[src/rtl/pipeline_sequencer_pkg.sv]
// pipe_ctrl_pkg: shared types and constants for the pipeline sequencer.
//   seq_state_t  - sequencer FSM states
//   stage_ctrl_t - one consistent set of per-stage stall/flush/redirect controls
//   prio_t       - hazard priority levels, highest first
//   prio_ctrl()  - maps a priority level to its stage controls
package pipe_ctrl_pkg;

   typedef enum logic [1:0] {
      RUN     = 2'd0,
      MD_WAIT = 2'd1,
      HALT    = 2'd2
   } seq_state_t;

   typedef struct packed {
      logic stall_if;
      logic stall_id;
      logic stall_ex;
      logic stall_mem;
      logic flush_id;
      logic flush_ex;
      logic flush_mem;
      logic pc_sel;
   } stage_ctrl_t;

   typedef enum logic [2:0] {
      PRIO_HALT   = 3'd0,
      PRIO_DMEM   = 3'd1,
      PRIO_MULDIV = 3'd2,
      PRIO_BRANCH = 3'd3,
      PRIO_LOAD   = 3'd4,
      PRIO_NONE   = 3'd5
   } prio_t;

   localparam stage_ctrl_t CTRL_HALT   = 8'b1111_0000;
   localparam stage_ctrl_t CTRL_DMEM   = 8'b1111_0000;
   // Mul/div holds IF..EX and feeds MEM bubbles while EX iterates.
   localparam stage_ctrl_t CTRL_MULDIV = 8'b1110_0010;
   // Taken branch squashes the two wrong-path instructions and redirects PC.
   localparam stage_ctrl_t CTRL_BRANCH = 8'b0000_1101;
   // Load-use holds IF/ID and inserts one bubble into EX.
   localparam stage_ctrl_t CTRL_LOAD   = 8'b1100_0100;
   localparam stage_ctrl_t CTRL_NONE   = 8'b0000_0000;

   function automatic stage_ctrl_t prio_ctrl(input prio_t prio);
      stage_ctrl_t ctrl;
      case (prio)
         PRIO_HALT:   ctrl = CTRL_HALT;
         PRIO_DMEM:   ctrl = CTRL_DMEM;
         PRIO_MULDIV: ctrl = CTRL_MULDIV;
         PRIO_BRANCH: ctrl = CTRL_BRANCH;
         PRIO_LOAD:   ctrl = CTRL_LOAD;
         default:     ctrl = CTRL_NONE;
      endcase
      return ctrl;
   endfunction

endpackage

[src/rtl/pipeline_sequencer_sat_counter.sv]
// sat_counter: W-bit up-counter that sticks at all-ones instead of wrapping.
//   clk   in  1  clock, rising edge
//   rst_n in  1  asynchronous active-low reset, clears the count
//   inc   in  1  count this cycle
//   cnt   out W  current count (registered)
module sat_counter #(
   parameter int W = 32
) (
   input  logic         clk,
   input  logic         rst_n,
   input  logic         inc,
   output logic [W-1:0] cnt
);

   logic [W-1:0] cnt_r;

   // Count register: increments on inc until it reaches all-ones.
   always_ff @(posedge clk or negedge rst_n) begin
      if (!rst_n) begin
         cnt_r <= {W{1'b0}};
      end else if (inc && (cnt_r != {W{1'b1}})) begin
         cnt_r <= cnt_r + W'(1);
      end else begin
         cnt_r <= cnt_r;
      end
   end

   assign cnt = cnt_r;

endmodule

[src/rtl/pipeline_sequencer.sv]
// pipeline_sequencer: stall/flush scheduler for the 5-stage RV32 pipeline.
// Merges combinational hazards (load-use, taken branch) with multi-cycle events
// (dmem wait, iterative mul/div, halt) into one set of stage controls.
//   inputs : LoadStall_ID, BranchTaken_EX, MulDivStart_EX, DmemBusy_MEM, Halt_WB
//   outputs: Stall_IF/ID/EX/MEM, Flush_ID/EX/MEM, PCSel_IF, MulDivBusy
//            (combinational, same-cycle), StallCnt/FlushCnt (saturating counters)
// All outputs are forced to 0 while rst_n is low.
module pipeline_sequencer
   import pipe_ctrl_pkg::*;
#(
   parameter int MD_CYCLES = 32,
   parameter int CNT_W     = 32
) (
   input  logic             clk,
   input  logic             rst_n,
   input  logic             LoadStall_ID,
   input  logic             BranchTaken_EX,
   input  logic             MulDivStart_EX,
   input  logic             DmemBusy_MEM,
   input  logic             Halt_WB,
   output logic             Stall_IF,
   output logic             Stall_ID,
   output logic             Stall_EX,
   output logic             Stall_MEM,
   output logic             Flush_ID,
   output logic             Flush_EX,
   output logic             Flush_MEM,
   output logic             PCSel_IF,
   output logic             MulDivBusy,
   output logic [CNT_W-1:0] StallCnt,
   output logic [CNT_W-1:0] FlushCnt
);

   localparam int MD_W = (MD_CYCLES > 2) ? $clog2(MD_CYCLES) : 1;
   // The start cycle in RUN is the first EX cycle, so MD_WAIT covers the rest.
   localparam logic [MD_W-1:0] MD_INIT = MD_W'(MD_CYCLES - 2);

   seq_state_t      state_r, state_nxt_s;
   logic [MD_W-1:0] md_cnt_r, md_cnt_nxt_s;
   logic            is_halt_s, is_md_s, is_run_s;
   prio_t           prio_s;
   stage_ctrl_t     ctrl_s;

   // State and mul/div countdown registers.
   always_ff @(posedge clk or negedge rst_n) begin
      if (!rst_n) begin
         state_r  <= RUN;
         md_cnt_r <= {MD_W{1'b0}};
      end else begin
         state_r  <= state_nxt_s;
         md_cnt_r <= md_cnt_nxt_s;
      end
   end

   // Next-state logic and per-cycle priority decode.
   always_comb begin
      is_halt_s    = (state_r == HALT);
      is_md_s      = (state_r == MD_WAIT);
      // Illegal encodings behave as RUN.
      is_run_s     = !is_halt_s && !is_md_s;
      state_nxt_s  = RUN;
      md_cnt_nxt_s = md_cnt_r;
      prio_s       = PRIO_NONE;

      if (is_halt_s) begin
         prio_s = PRIO_HALT;
      end else if (DmemBusy_MEM) begin
         prio_s = PRIO_DMEM;
      end else if (is_md_s || MulDivStart_EX) begin
         prio_s = PRIO_MULDIV;
      end else if (BranchTaken_EX) begin
         prio_s = PRIO_BRANCH;
      end else if (LoadStall_ID) begin
         prio_s = PRIO_LOAD;
      end else begin
         prio_s = PRIO_NONE;
      end

      if (Halt_WB) begin
         state_nxt_s = HALT;
      end else begin
         case (state_r)
            RUN: begin
               // A busy dmem holds EX, so the op is re-presented next cycle.
               if (MulDivStart_EX && !DmemBusy_MEM) begin
                  state_nxt_s  = MD_WAIT;
                  md_cnt_nxt_s = MD_INIT;
               end else begin
                  state_nxt_s = RUN;
               end
            end
            MD_WAIT: begin
               if (DmemBusy_MEM) begin
                  state_nxt_s = MD_WAIT;
               end else if (md_cnt_r == {MD_W{1'b0}}) begin
                  state_nxt_s = RUN;
               end else begin
                  state_nxt_s  = MD_WAIT;
                  md_cnt_nxt_s = md_cnt_r - MD_W'(1);
               end
            end
            HALT: begin
               state_nxt_s = HALT;
            end
            default: begin
               state_nxt_s = RUN;
            end
         endcase
      end

      ctrl_s = prio_ctrl(prio_s);
   end

   assign Stall_IF   = rst_n & ctrl_s.stall_if;
   assign Stall_ID   = rst_n & ctrl_s.stall_id;
   assign Stall_EX   = rst_n & ctrl_s.stall_ex;
   assign Stall_MEM  = rst_n & ctrl_s.stall_mem;
   assign Flush_ID   = rst_n & ctrl_s.flush_id;
   assign Flush_EX   = rst_n & ctrl_s.flush_ex;
   assign Flush_MEM  = rst_n & ctrl_s.flush_mem;
   assign PCSel_IF   = rst_n & ctrl_s.pc_sel;
   assign MulDivBusy = rst_n & (is_md_s | (is_run_s & MulDivStart_EX));

   sat_counter #(.W(CNT_W)) u_stall_cnt (
      .clk   (clk),
      .rst_n (rst_n),
      .inc   (Stall_IF),
      .cnt   (StallCnt)
   );

   sat_counter #(.W(CNT_W)) u_flush_cnt (
      .clk   (clk),
      .rst_n (rst_n),
      .inc   (PCSel_IF),
      .cnt   (FlushCnt)
   );

endmodule

[config.mk]
export PLATFORM = asap7
export DESIGN_NAME = pipeline_sequencer
export DESIGN_NICKNAME = d
export VERILOG_FILES = /design/src/rtl/pipeline_sequencer_pkg.sv /design/src/rtl/pipeline_sequencer_sat_counter.sv /design/src/rtl/pipeline_sequencer.sv
export SDC_FILE = /design/constraint.sdc
export NUM_CORES = 1
export LEC_CHECK = 0
export BUFFER_PORTS_ARGS = -buffer_cell BUFx2_ASAP7_75t_R
export CAP_MARGIN = 20
export CORE_MARGIN = 1
export CORE_UTILIZATION = 60
export CORNER = WC
export CTS_CLUSTER_DIAMETER = 30
export CTS_CLUSTER_SIZE = 14
export DETAILED_ROUTE_END_ITERATION = 7
export PLACE_DENSITY = 0.89
export SLEW_MARGIN = 20
export SYNTH_ARGS = -nofsm -noshare
export SYNTH_HDL_FRONTEND = slang
export SYNTH_SLANG_ARGS = --single-unit
[constraint.sdc]
# times in ps, capacitances in fF
create_clock -name clk -period 870 [get_ports clk]
set_input_delay 130.5 -clock clk [delete_from_list [all_inputs] [get_ports clk]]
set_output_delay 130.5 -clock clk [all_outputs]
set_load 0.5 [all_outputs]
# --- After elaboration in Yosys (flattened, before gate mapping) ---
# Index checks and enable logic that the tools add are counted.
# W data, S select, Z words.
totals:
  register_bits: 71
  out_inout_bits: 73
op_classes:
  add_sub_neg: 3
  n_eq_ne: 11
  muxes: 15
  bitwise: 12
  reduce_logical: 14
op_table:
  columns: ["cell", "count"]
  rows:
  - ["$add A32 B1 Y32 const B", 2]
  - ["$ne A32 B32 Y1 const B", 2]
  - ["$pmux W8 S4", 1]
  - ["$mux W5", 3]
  - ["$mux W3", 4]
  - ["$and A1 B1 Y1", 10]
  - ["$pmux W5 S2", 1]
  - ["$eq A3 B2 Y1 const B", 2]
  - ["$ne A2 B2 Y1 const B", 3]
  - ["$pmux W2 S3", 1]
  - ["$logic_not A5 Y1", 1]
  - ["$reduce_and A5 Y1", 1]
  - ["$sub A5 B1 Y5 const B", 1]
  - ["$logic_and A1 B1 Y1", 4]
  - ["$mux W1", 4]
  - ["$eq A3 B1 Y1 const B", 1]
  - ["$eq A3 B3 Y1 const B", 1]
  - ["$logic_not A1 Y1", 3]
  - ["$logic_not A3 Y1", 1]
  - ["$eq A2 B1 Y1 const B", 1]
  - ["$eq A2 B2 Y1 const B", 1]
  - ["$logic_not A2 Y1", 1]
  - ["$mux W2", 1]
  - ["$reduce_bool A2 Y1", 1]
  - ["4 further kinds", 4]

# --- Longest topological paths before layout ---
# Gate-level depths: netlist of run 1.
depth:
  ltp_word: 10
  depth_mapped: 9
  depth_no_buf: 6

# --- Hierarchy ---
# A second synthesis of run 1 with hierarchy kept.
hier_totals:
  hier_cells: 415
  hier_area_um2: 59.341
modules_own_cells:
  columns: ["mod", "instances", "cells_each", "area_per_inst_um2", "seq_area_each_um2"]
  rows:
  - ["sat_counter", 2, 177, 25.865, 12.131]
  - ["pipeline_sequencer", 1, 61, 7.611, 2.654]

# --- Least setup slack after synthesis of run 1 ---
# OpenSTA, ideal clock, no wires.
synth_timing:
  path_type: "reg-to-reg"
  startpoint: "register u_stall_cnt.cnt_r[16], in the netlist u_stall_cnt.cnt[16]"
  endpoint: "register u_stall_cnt.cnt_r[27], in the netlist u_stall_cnt.cnt[27]"
  setup_time_ps: 37.4
  arrival_time_ps: 488.3
  required_time_ps: 832.6
  path_slack_ps: 344.3
  stages_incl_launch_ff: 8
  path_buffers: 1
  synth_period_minus_slack_ps: 525.7
  path_cell_list: "DFFASRHQNx1 -> OR3x2 -> OR4x1 -> OR4x1 -> OR4x1 -> BUFx6f -> OR4x2 -> XNOR2x1"
synth_via:
  elab_chain_cells: 2
  elab_cells_between_ends: 3
synth_rtl:
  columns: ["item", "line", "text"]
  rows:
  - ["start: declaration", "pipeline_sequencer_sat_counter.sv:15", "logic [W-1:0] cnt_r;"]
  - ["start signal: assignment", "pipeline_sequencer_sat_counter.sv:20", "cnt_r <= {W{1'b0}};"]
  - ["start signal: assignment", "pipeline_sequencer_sat_counter.sv:22", "cnt_r <= cnt_r + W'(1);"]
  - ["start signal: assignment", "pipeline_sequencer_sat_counter.sv:24", "cnt_r <= cnt_r;"]
  - ["branches (longest 2 deep; another with $add A32 B1 Y32)", null, null]
# Parallel ways; which one is timed is not known.
# A chain may end at the register's enable or synchronous reset.

# --- Worst setup path after layout of run 1 ---
layout_timing:
  startpoint: "input port rst_n"
  endpoint: "output port Flush_EX"
layout_via:
  elab_chain_cells: 1
layout_rtl:
  columns: ["item", "line", "text"]
  rows:
  - ["start: declaration", "pipeline_sequencer.sv:15", "input logic rst_n,"]
  - ["$and A1 B1 Y1", "pipeline_sequencer.sv:119", "assign Flush_EX = rst_n & ctrl_s.flush_ex;"]
  - ["end: declaration", "pipeline_sequencer.sv:26", "output logic Flush_EX,"]
# No other way between the ends.

==> summary.txt, run 1 <==
status - finished clean
TritonCTS clock tree - built
DR vias - 4,014
Pre-antenna DRT Iters - 4
die width - 11.8 um
drt wl/cell - 1.73 um
P_leak - 689 nW
starting density of the core - 62.7%
IO Count - 80
global-route wire length before repair - 1750 um
top cells by area, synth - DFFASRHQNx1 47%, XNOR2x2 12%, INVx1 5.8%, OR3x1 5.0%, OR4x1 4.3%
Worst R2R Start - u_flush_cnt.cnt[0]
Clock Path Buffers - 2
Setup violations, final - 0
die height - 11.8 um
synthesized cell area - 57.6 sq um
Yosys top cell area share - 46.7%
unrepaired setup endpoints after global routing - false
flop2flop setup slack - 282 ps
FFs w/ async S/R, synth - 100%
Yosys Warn Count - 1
Inserted Clock Buffers - 9
Final Routed Wirelength - 1070 um
Top FF cell, synth - DFFASRHQNx1
Hold Crit Class - in2async
final HPWL from detailed placement - 852 um
pin count of the biggest net entering global routing - 44
Vias/cell - 6.51
crit-path max FO - 43
reg-to-reg critical path endpoint - u_flush_cnt.cnt[26]
DRT antenna net count - 0
CTS Root Cell - BUFx2
setup tns final - 0 ps
Max rail drop VDD - 0.915 mV
critical path class - in2out
Slew HR - 29.5%
clk slew on worst S/H paths - 59 ps
FF+latch count, synth - 71
Final Skew - 13.1 ps
M4 wire length - 130 um
WL M3 - 532 um
DRC viols - 0
maximum clock frequency - 1600 MHz
RD Place Congestion - 0.528
Critical Path RT - 740 ps
row count - 35
Iter 0 DRT Violations - 105
latest clock arrival within the worst-skew pair - 101 ps
P&R area growth vs syn - 19.3%
fraction of layout cells with a size suffix above 1 - 33.8%
most frequent cells in the layout - 88 x BUFx2, 77 x INVx1, 71 x DFFASRHQNx1, 71 x TIEHIx1, 42 x XNOR2x2
PD cells - 2330 nW/um^2
slew of the pin with the lowest slew margin - 226 ps
Slew Limit Fails - 0
vias in the first global route - 3,798
hold buffer count at CTS - 0
htree depth - 3
Final min period - 626 ps
clk sink count - 71
Seq. cell area - 26.9 sq um
Setup WS post-layout - 244 ps
Ant. Diodes - 0
area of the multi-input gates - 26.2 sq um
max-cap violation count - 0
Synth area leader - DFFASRHQNx1
Setup WS pre-CTS - 242 ps
commonest non-fill, non-tap cell in the layout - BUFx2
Seq/Total Area, Yosys - 46.7%
crit path DAT - 495 ps
Distinct cells, synth - 33
Final Hold Viols - 0
Post-CTS Repair Setup Buffers - 0
M2 wire length - 359 um
syn avg cell area - 0.147 sq um
post_cts resized - 0
worst r2r path cells - 6
fin nets - 549
Global Route Usage Sum - 9.68%
total grt overflow - 0
number of fill cells - 495
die area - 139 sq um
period utilization - 71.9%
Worst setup SP type - input pin
Port Buf Inserts - 79
Core Area - 91.9 sq um
cells after synthesis - 391
Setup crit end kind - output pin
[power by group]
group          switching [mW]  internal (mW)
sequential            0.00922         0.0726
clock                  0.0285         0.0115
combinational          0.0163         0.0213
total                  0.0540          0.105
[per-layer routing]
metal,share of wire [%],global-route usage (%),vias up
M1,-,-,1504
M2,34,21.5,2164
M3,50,19.8,287
M4,12,2.99,59
M5,4.2,3.28,0
M6,0,0,0
M7,0,0,-
[critical path, cell delays in order]
cell    delay, ps
BUFx3          89
BUFx2         149
AND4x1         85
BUFx2          32
[flip-flops by register name, summed over array words and instances, names as in the netlist]
register,cells
u_stall_cnt.cnt,32
state_r,2
u_flush_cnt.cnt,32
md_cnt_r,5
[Yosys cell counts (all sizes together) (5+ instances only)]
library cell,count
DFFASRHQN,71
OR5,12
OA21,7
NOR2,24
BUF,10
AND4,7
OR2,11
AO21,6
AOI21,8
OAI21,8
NAND2,7
XNOR2,46
INV,77
NOR3,5
OR4,29
AND2,16
AND3,8
OR3,34
[per-stage QoR]
step	std cells	area (sq um)	util (%)	power, mW	hold slack, ps
after floorplan	461	60.7	-	0.108	81.9
after global placement	601	67.5	73.5	0.121	85.9
after detailed placement	601	67.5	73.5	0.122	87.8
after CTS	617	68.7	74.8	0.160	51.3
after global routing	617	68.7	74.8	0.165	49.1
final	617	68.7	74.8	0.160	49.2
[logic make-up (layout without fill, tap and decap cells)]
kind of cell	count (synthesis)	after routing	synth area share [%]
XOR/XNOR	46	46	12.9
flip-flops	71	71	46.7
other	1	71	0.0759
buffers and inverters	87	173	7.74
AND/OR/NAND/NOR	154	154	26.4
AO/OA/AOI/OAI	31	31	5.97
adder cells (fa/ha/maj)	1	1	0.228
[how the worst max path moves through the flow]
| stage | from | end | slack [ps] | cells past startpoint |
|---|---|---|---|---|
| final | rst_n | Flush_EX | 244 | 4 |
| after CTS | rst_n | Flush_EX | 242 | 4 |
| after detailed placement | rst_n | Flush_EX | 242 | 4 |
| after global placement | rst_n | Flush_EX | 248 | 4 |
| after global routing | rst_n | Flush_EX | 217 | 4 |
| after floorplan | u_stall_cnt.cnt[16] | u_stall_cnt.cnt[27] | 344 | 7 |
[cell type report]
| cell class | count | share of cell area (%) |
|---|---|---|
| Inverter | 77 | 4.90 |
| Clock buffer | 9 | 0.955 |
| Tie cell | 71 | 4.52 |
| Sequential cell | 71 | 39.2 |
| Clock inverter | 7 | 0.849 |
| Multi-Input combinational cell | 232 | 38.1 |
| Timing Repair Buffer | 80 | 8.51 |
| Tap cell | 70 | 2.97 |
Note: power is estimated with default switching activity, not from simulation.
==> run 2, diff against run 1 <==
--- a/config.mk
+++ b/config.mk
@@ -8,12 +8,12 @@
 export BUFFER_PORTS_ARGS = -buffer_cell BUFx2_ASAP7_75t_R
 export CAP_MARGIN = 20
 export CORE_MARGIN = 1
-export CORE_UTILIZATION = 60
+export CORE_UTILIZATION = 51
 export CORNER = WC
 export CTS_CLUSTER_DIAMETER = 30
 export CTS_CLUSTER_SIZE = 14
 export DETAILED_ROUTE_END_ITERATION = 7
-export PLACE_DENSITY = 0.89
+export PLACE_DENSITY = 0.81
 export SLEW_MARGIN = 20
 export SYNTH_ARGS = -nofsm -noshare
 export SYNTH_HDL_FRONTEND = slang
==> constraint.sdc (replaced) <==
# times in ps, capacitances in fF
create_clock -name clk -period 540 [get_ports clk]
set_input_delay 81 -clock clk [delete_from_list [all_inputs] [get_ports clk]]
set_output_delay 81 -clock clk [all_outputs]
set_load 0.5 [all_outputs]
==> run 2 against run 1 <==
- sequential power is 54% higher
- die area is 15% higher
- via count is 4.2% higher
- non-clock buffer count is 46 higher
- total power is 67% higher
- sequential share of layout area is 2.1 points lower
==> summary.txt, run 2 (synthesis results as in run 1) <==
Final Routed Wirelength - 1120 um
DRT antenna net count - 0
Worst setup SP type - flip-flop
DP Cell Count - 648
die width - 12.6 um
GR Layer Usage M4 - 3.58%
Int Power - 0.186 mW
setup tns final - 0 ps
TritonCTS clock tree - built
PD cells - 3690 nW/um^2
Critical Path RT - 606 ps
Setup violations, final - 0
Final min period - 525 ps
DR vias - 4,183
Slew HR - 44.5%
Max rail drop VDD - 1.86 mV
Setup WS post-layout - 14.7 ps
latest clock arrival within the worst-skew pair - 96 ps
total grt overflow - 0
drt wl/cell - 1.68 um
crit path DAT - 592 ps
period utilization - 97.3%
RD Place Congestion - 0.535
Psw - 0.0810 mW
sequential share of power - 47.1%
number of fill cells - 583
starting density of the core - 51.7%
critical path class - reg2reg
P_leak - 767 nW
global-route wire length before repair - 1870 um
slew of the pin with the lowest slew margin - 178 ps
Final Hold Viols - 0
post-placement cell area - 70.6 sq um
flop2flop setup slack - 15 ps
Slew Limit Fails - 0
die area - 159 sq um
Setup WS pre-CTS - 14.4 ps
Clock Path Buffers - 2
power share of the combinational group - 27.6%
most frequent cells in the layout - 135 x BUFx2, 76 x INVx1, 71 x DFFASRHQNx1, 71 x TIEHIx1, 42 x XNOR2x2
Hold Crit Class - in2reg
CTS Root Cell - BUFx2
GR peak layer - M2
IO Count - 80
Critical-path top delay cell - DFFASRHQNx1
DRC viols - 0
clk slew on worst S/H paths - 47 ps
Post-Layout Inst Area - 72.5 sq um
crit-path max FO - 7
die height - 12.6 um
commonest non-fill, non-tap cell in the layout - BUFx2
Final Non-Filler Cells - 670
Port Buf Inserts - 79
Vias/cell - 6.24
vias in the first global route - 4,016
Global Route Usage Sum - 8.89%
P&R area growth vs syn - 25.9%
GR Layer Usage M3 - 18.5%
Core Area - 111 sq um
pin count of the biggest net entering global routing - 65
Largest stage delay, worst path - 106 ps
Final Skew - 10.2 ps
Inserted Clock Buffers - 9
fraction of layout cells with a size suffix above 1 - 39.0%
final HPWL from detailed placement - 898 um
Ant. Diodes - 0
Pre-antenna DRT Iters - 3
status - finished clean
Pwr Total - 0.268 mW
unrepaired setup endpoints after global routing - false
row count - 39
switching part of the total power - 30.2%
maximum clock frequency - 1900 MHz
htree depth - 3
fin nets - 595
Clk pwr share - 25.3%
Iter 0 DRT Violations - 38
clk sink count - 71
max-cap violation count - 0
worst-path cell chain - OR3x2, OR4x1, OR4x1, OR4x1, OR4x2, XNOR2x1
crit-path most repeated cell - OR4x1
Setup crit end kind - flip-flop
M2 usage - 19.3%
## run 2: changes by cell type in the layout (fill, tap and decap cells not counted)
cell	previous run	this run
INVx2	0	1
BUFx3	1	2
BUFx5	0	1
BUFx6f	0	1
INVx5	1	0
INVx1	77	76
INVx4	3	0
BUFx8	0	1
BUFx10	0	1
BUFx2	88	135
INVx3	3	0
## run 2: layer usage
layer	wire, um	up-vias	part of all wire [%]
M4	120	47	11
M7	0	-	0
M3	584	267	52
M2	391	2274	35
M5	27	0	2.4
M1	-	1595	-
M6	0	0	0
## run 2: what timing repair did
action | in CTS | in global routing
endpoints found under the setup margin | 2 | 4
gates resized for setup | 2 | 3
hold endpoints to repair | 7 | 1
setup buffers | 0 | 4
hold buffers | 2 | 1
pin swaps | 0 | 3
## run 2: cell type report
class	instances	area, sq um	area share [%]
Inverter	77	3.38	4.66
Clock buffer	15	1.33	1.83
Sequential cell	71	26.9	37.1
Timing Repair Buffer	126	9.33	12.9
Tie cell	71	3.11	4.28
Multi-Input combinational cell	232	26.2	36.1
Tap cell	78	2.27	3.14
## run 2: metrics by stage
stage               hold WS, ps  util, %
floorplan                  52.8        -
global placement           85.8     63.3
detailed placement         86.4     63.3
CTS                        5.73     64.7
global route               15.7     65.1
finish                     27.2     65.1
## run 2: final timing paths
check	start	endpoint	cells after the start
max in group asynchronous	rst_n	u_stall_cnt.cnt[6]	3
max reg2reg	u_stall_cnt.cnt[17]	u_stall_cnt.cnt[27]	6
max	u_stall_cnt.cnt[17]	u_stall_cnt.cnt[27]	6
min reg2reg	u_stall_cnt.cnt[31]	u_stall_cnt.cnt[31]	1
min	DmemBusy_MEM	state_r[0]	3
min in group asynchronous	rst_n	u_flush_cnt.cnt[19]	3
## run 2: critical path: cells and delay by family, from the launching register on
kind / cells / cell delay [ps]
xor+xnor: 1 / 22
flops: 1 / 106
simple gates: 5 / 370
## run 2: power groups by stage
stage / clock [mW] / sequential [mW] / combinational [mW]
CTS: 0.0683 / 0.126 / 0.0737
finish: 0.0676 / 0.126 / 0.0740
global placement: 0 / 0.129 / 0.0717
floorplan: 0 / 0.132 / 0.0425
detailed placement: 0 / 0.129 / 0.0730
global route: 0.0721 / 0.127 / 0.0784
==> run 3, diff against run 2 <==
--- a/config.mk
+++ b/config.mk
@@ -13,8 +13,8 @@
 export CTS_CLUSTER_DIAMETER = 30
 export CTS_CLUSTER_SIZE = 14
 export DETAILED_ROUTE_END_ITERATION = 7
-export PLACE_DENSITY = 0.81
-export SLEW_MARGIN = 20
+export PLACE_DENSITY = 0.78
+export SLEW_MARGIN = 25
 export SYNTH_ARGS = -nofsm -noshare
 export SYNTH_HDL_FRONTEND = slang
 export SYNTH_SLANG_ARGS = --single-unit
==> run 3 against run 2 <==
- cell count is 0.90% lower
- clock skew is 1.5 ps lower
- largest power group unchanged
- critical endpoint unchanged
- sequential cell count stayed put
- critical path type unchanged
- wire length is 1.7% lower
- register-to-register slack worse by 6 ps
- die area stayed put
- global-route usage is 0.15 points lower
- sequential share of layout area is 0.16 points higher
- design area is 0.42% lower
- fmax is 1.0% lower
- highest routed layer unchanged
- worst setup slack worse by 5.5 ps
- hold slack worse by 0.49 ps
==> summary.txt, run 3 (synthesis results as in run 1) <==
status - finished clean
htree depth - 3
fin nets - 590
Final Hold Viols - 0
final hold slack - 26.7 ps
fraction of layout cells with a size suffix above 1 - 38.7%
critical path class - reg2reg
IO Count - 80
number of fill cells - 565
Port Buf Inserts - 79
worst r2r path cells - 6
starting density of the core - 51.7%
Hold Crit Class - in2reg
Global Route Usage Sum - 8.74%
Iter 0 DRT Violations - 66
DR vias - 4,207
total grt overflow - 0
Worst R2R Start - u_stall_cnt.cnt[17]
max-cap violation count - 0
crit path DAT - 594 ps
CTS Root Cell - BUFx2
die area - 159 sq um
die width - 12.6 um
Final Routed Wirelength - 1100 um
latest clock arrival within the worst-skew pair - 94 ps
Ant. Diodes - 0
setup tns final - 0 ps
period utilization - 98.3%
DRT antenna net count - 0
clk slew on worst S/H paths - 49 ps
drt wl/cell - 1.66 um
Inserted Clock Buffers - 9
slew of the pin with the lowest slew margin - 202 ps
maximum clock frequency - 1880 MHz
Post-CTS Repair Setup Buffers - 0
TritonCTS clock tree - built
Setup violations, final - 0
die height - 12.6 um
pin count of the biggest net entering global routing - 72
P&R area growth vs syn - 25.4%
most frequent cells in the layout - 129 x BUFx2, 76 x INVx1, 71 x DFFASRHQNx1, 71 x TIEHIx1, 42 x XNOR2x2
Max rail drop VDD - 1.52 mV
Setup crit end kind - flip-flop
crit path launch - u_stall_cnt.cnt[17]
Pwr Total - 0.269 mW
Slew Limit Fails - 0
clk sink count - 71
Slew HR - 37.0%
row count - 39
vias in the first global route - 3,972
Worst setup SP type - flip-flop
Vias/cell - 6.34
Pre-antenna DRT Iters - 3
global-route wire length before repair - 1840 um
P_leak - 762 nW
hold wc startpoint - DmemBusy_MEM
RD Place Congestion - 0.548
commonest non-fill, non-tap cell in the layout - BUFx2
post-placement cell area - 70.7 sq um
hold path depth - 3
DRC viols - 0
Critical Path RT - 603 ps
Final Skew - 8.75 ps
Final min period - 531 ps
crit-path max FO - 7
Post-Layout Inst Area - 72.2 sq um
PD cells - 3720 nW/um^2
unrepaired setup endpoints after global routing - false
final HPWL from detailed placement - 873 um
Clock Path Buffers - 2
Core Area - 111 sq um
-- run 3: changes by cell type in the layout (fill, tap and decap cells not counted) --
cell	delta
OR5x2	+1
OR5x1	-1
BUFx6f	-1
NOR2x1	-1
BUFx3	-1
BUFx2	-6
BUFx8	+1
NOR2x2	+1
BUFx4f	+1
-- run 3: area by class of cell --
type / instances / area (sq um) / area share (%)
sequential: 71 / 26.9 / 37.3
multi-input combinational: 232 / 26.3 / 36.4
timing repair buffer: 121 / 8.92 / 12.4
inverter: 77 / 3.38 / 4.68
tie: 71 / 3.11 / 4.30
tap: 78 / 2.27 / 3.15
clock buffer: 14 / 1.36 / 1.88
-- run 3: final timing paths --
path	end	slack [ps]
min in group asynchronous	u_stall_cnt.cnt[2]	47
min	state_r[0]	27
max in group asynchronous	u_stall_cnt.cnt[27]	426
max reg2reg	u_stall_cnt.cnt[27]	9
min reg2reg	u_stall_cnt.cnt[31]	87
max	u_stall_cnt.cnt[27]	9
-- run 3: report_power, final --
part	internal, mW	switching (mW)
clock	0.0316	0.0385
sequential	0.117	0.00932
combinational	0.0392	0.0325
total	0.188	0.0802
-- run 3: metrics by stage --
stage	std cells	worst slack, ps	util (%)
after global routing	664	0.0786	64.8
after detailed placement	649	18.7	63.4
final	664	9.13	64.8
after global placement	649	23.9	63.4
after floorplan	461	14.3	-
after CTS	663	4.11	64.6
-- run 3: worst max-delay path: stages (launching register included) --
cell,delay (ps)
DFFASRHQNx1,107
OR3x2,66
OR4x1,66
OR4x1,61
OR4x1,94
OR4x2,85
XNOR2x1,21
-- run 3: metal layers --
layer / track usage (%) / part of all wire (%) / routed length [um]
M4: 3.06 / 10 / 114
M6: 0 / 0 / 0
M2: 19.8 / 36 / 402
M5: 2.93 / 3.4 / 37
M3: 17.2 / 50 / 550
M7: 0 / 0 / 0
-- run 3: timing repair --
item / 4_1_cts / 5_1_grt
endpoints found under the hold margin: 0 / 1
gates resized for setup: 1 / 4
pin swaps: 0 / 1
hold buffers: 0 / 1
endpoints found under the setup margin: 2 / 3
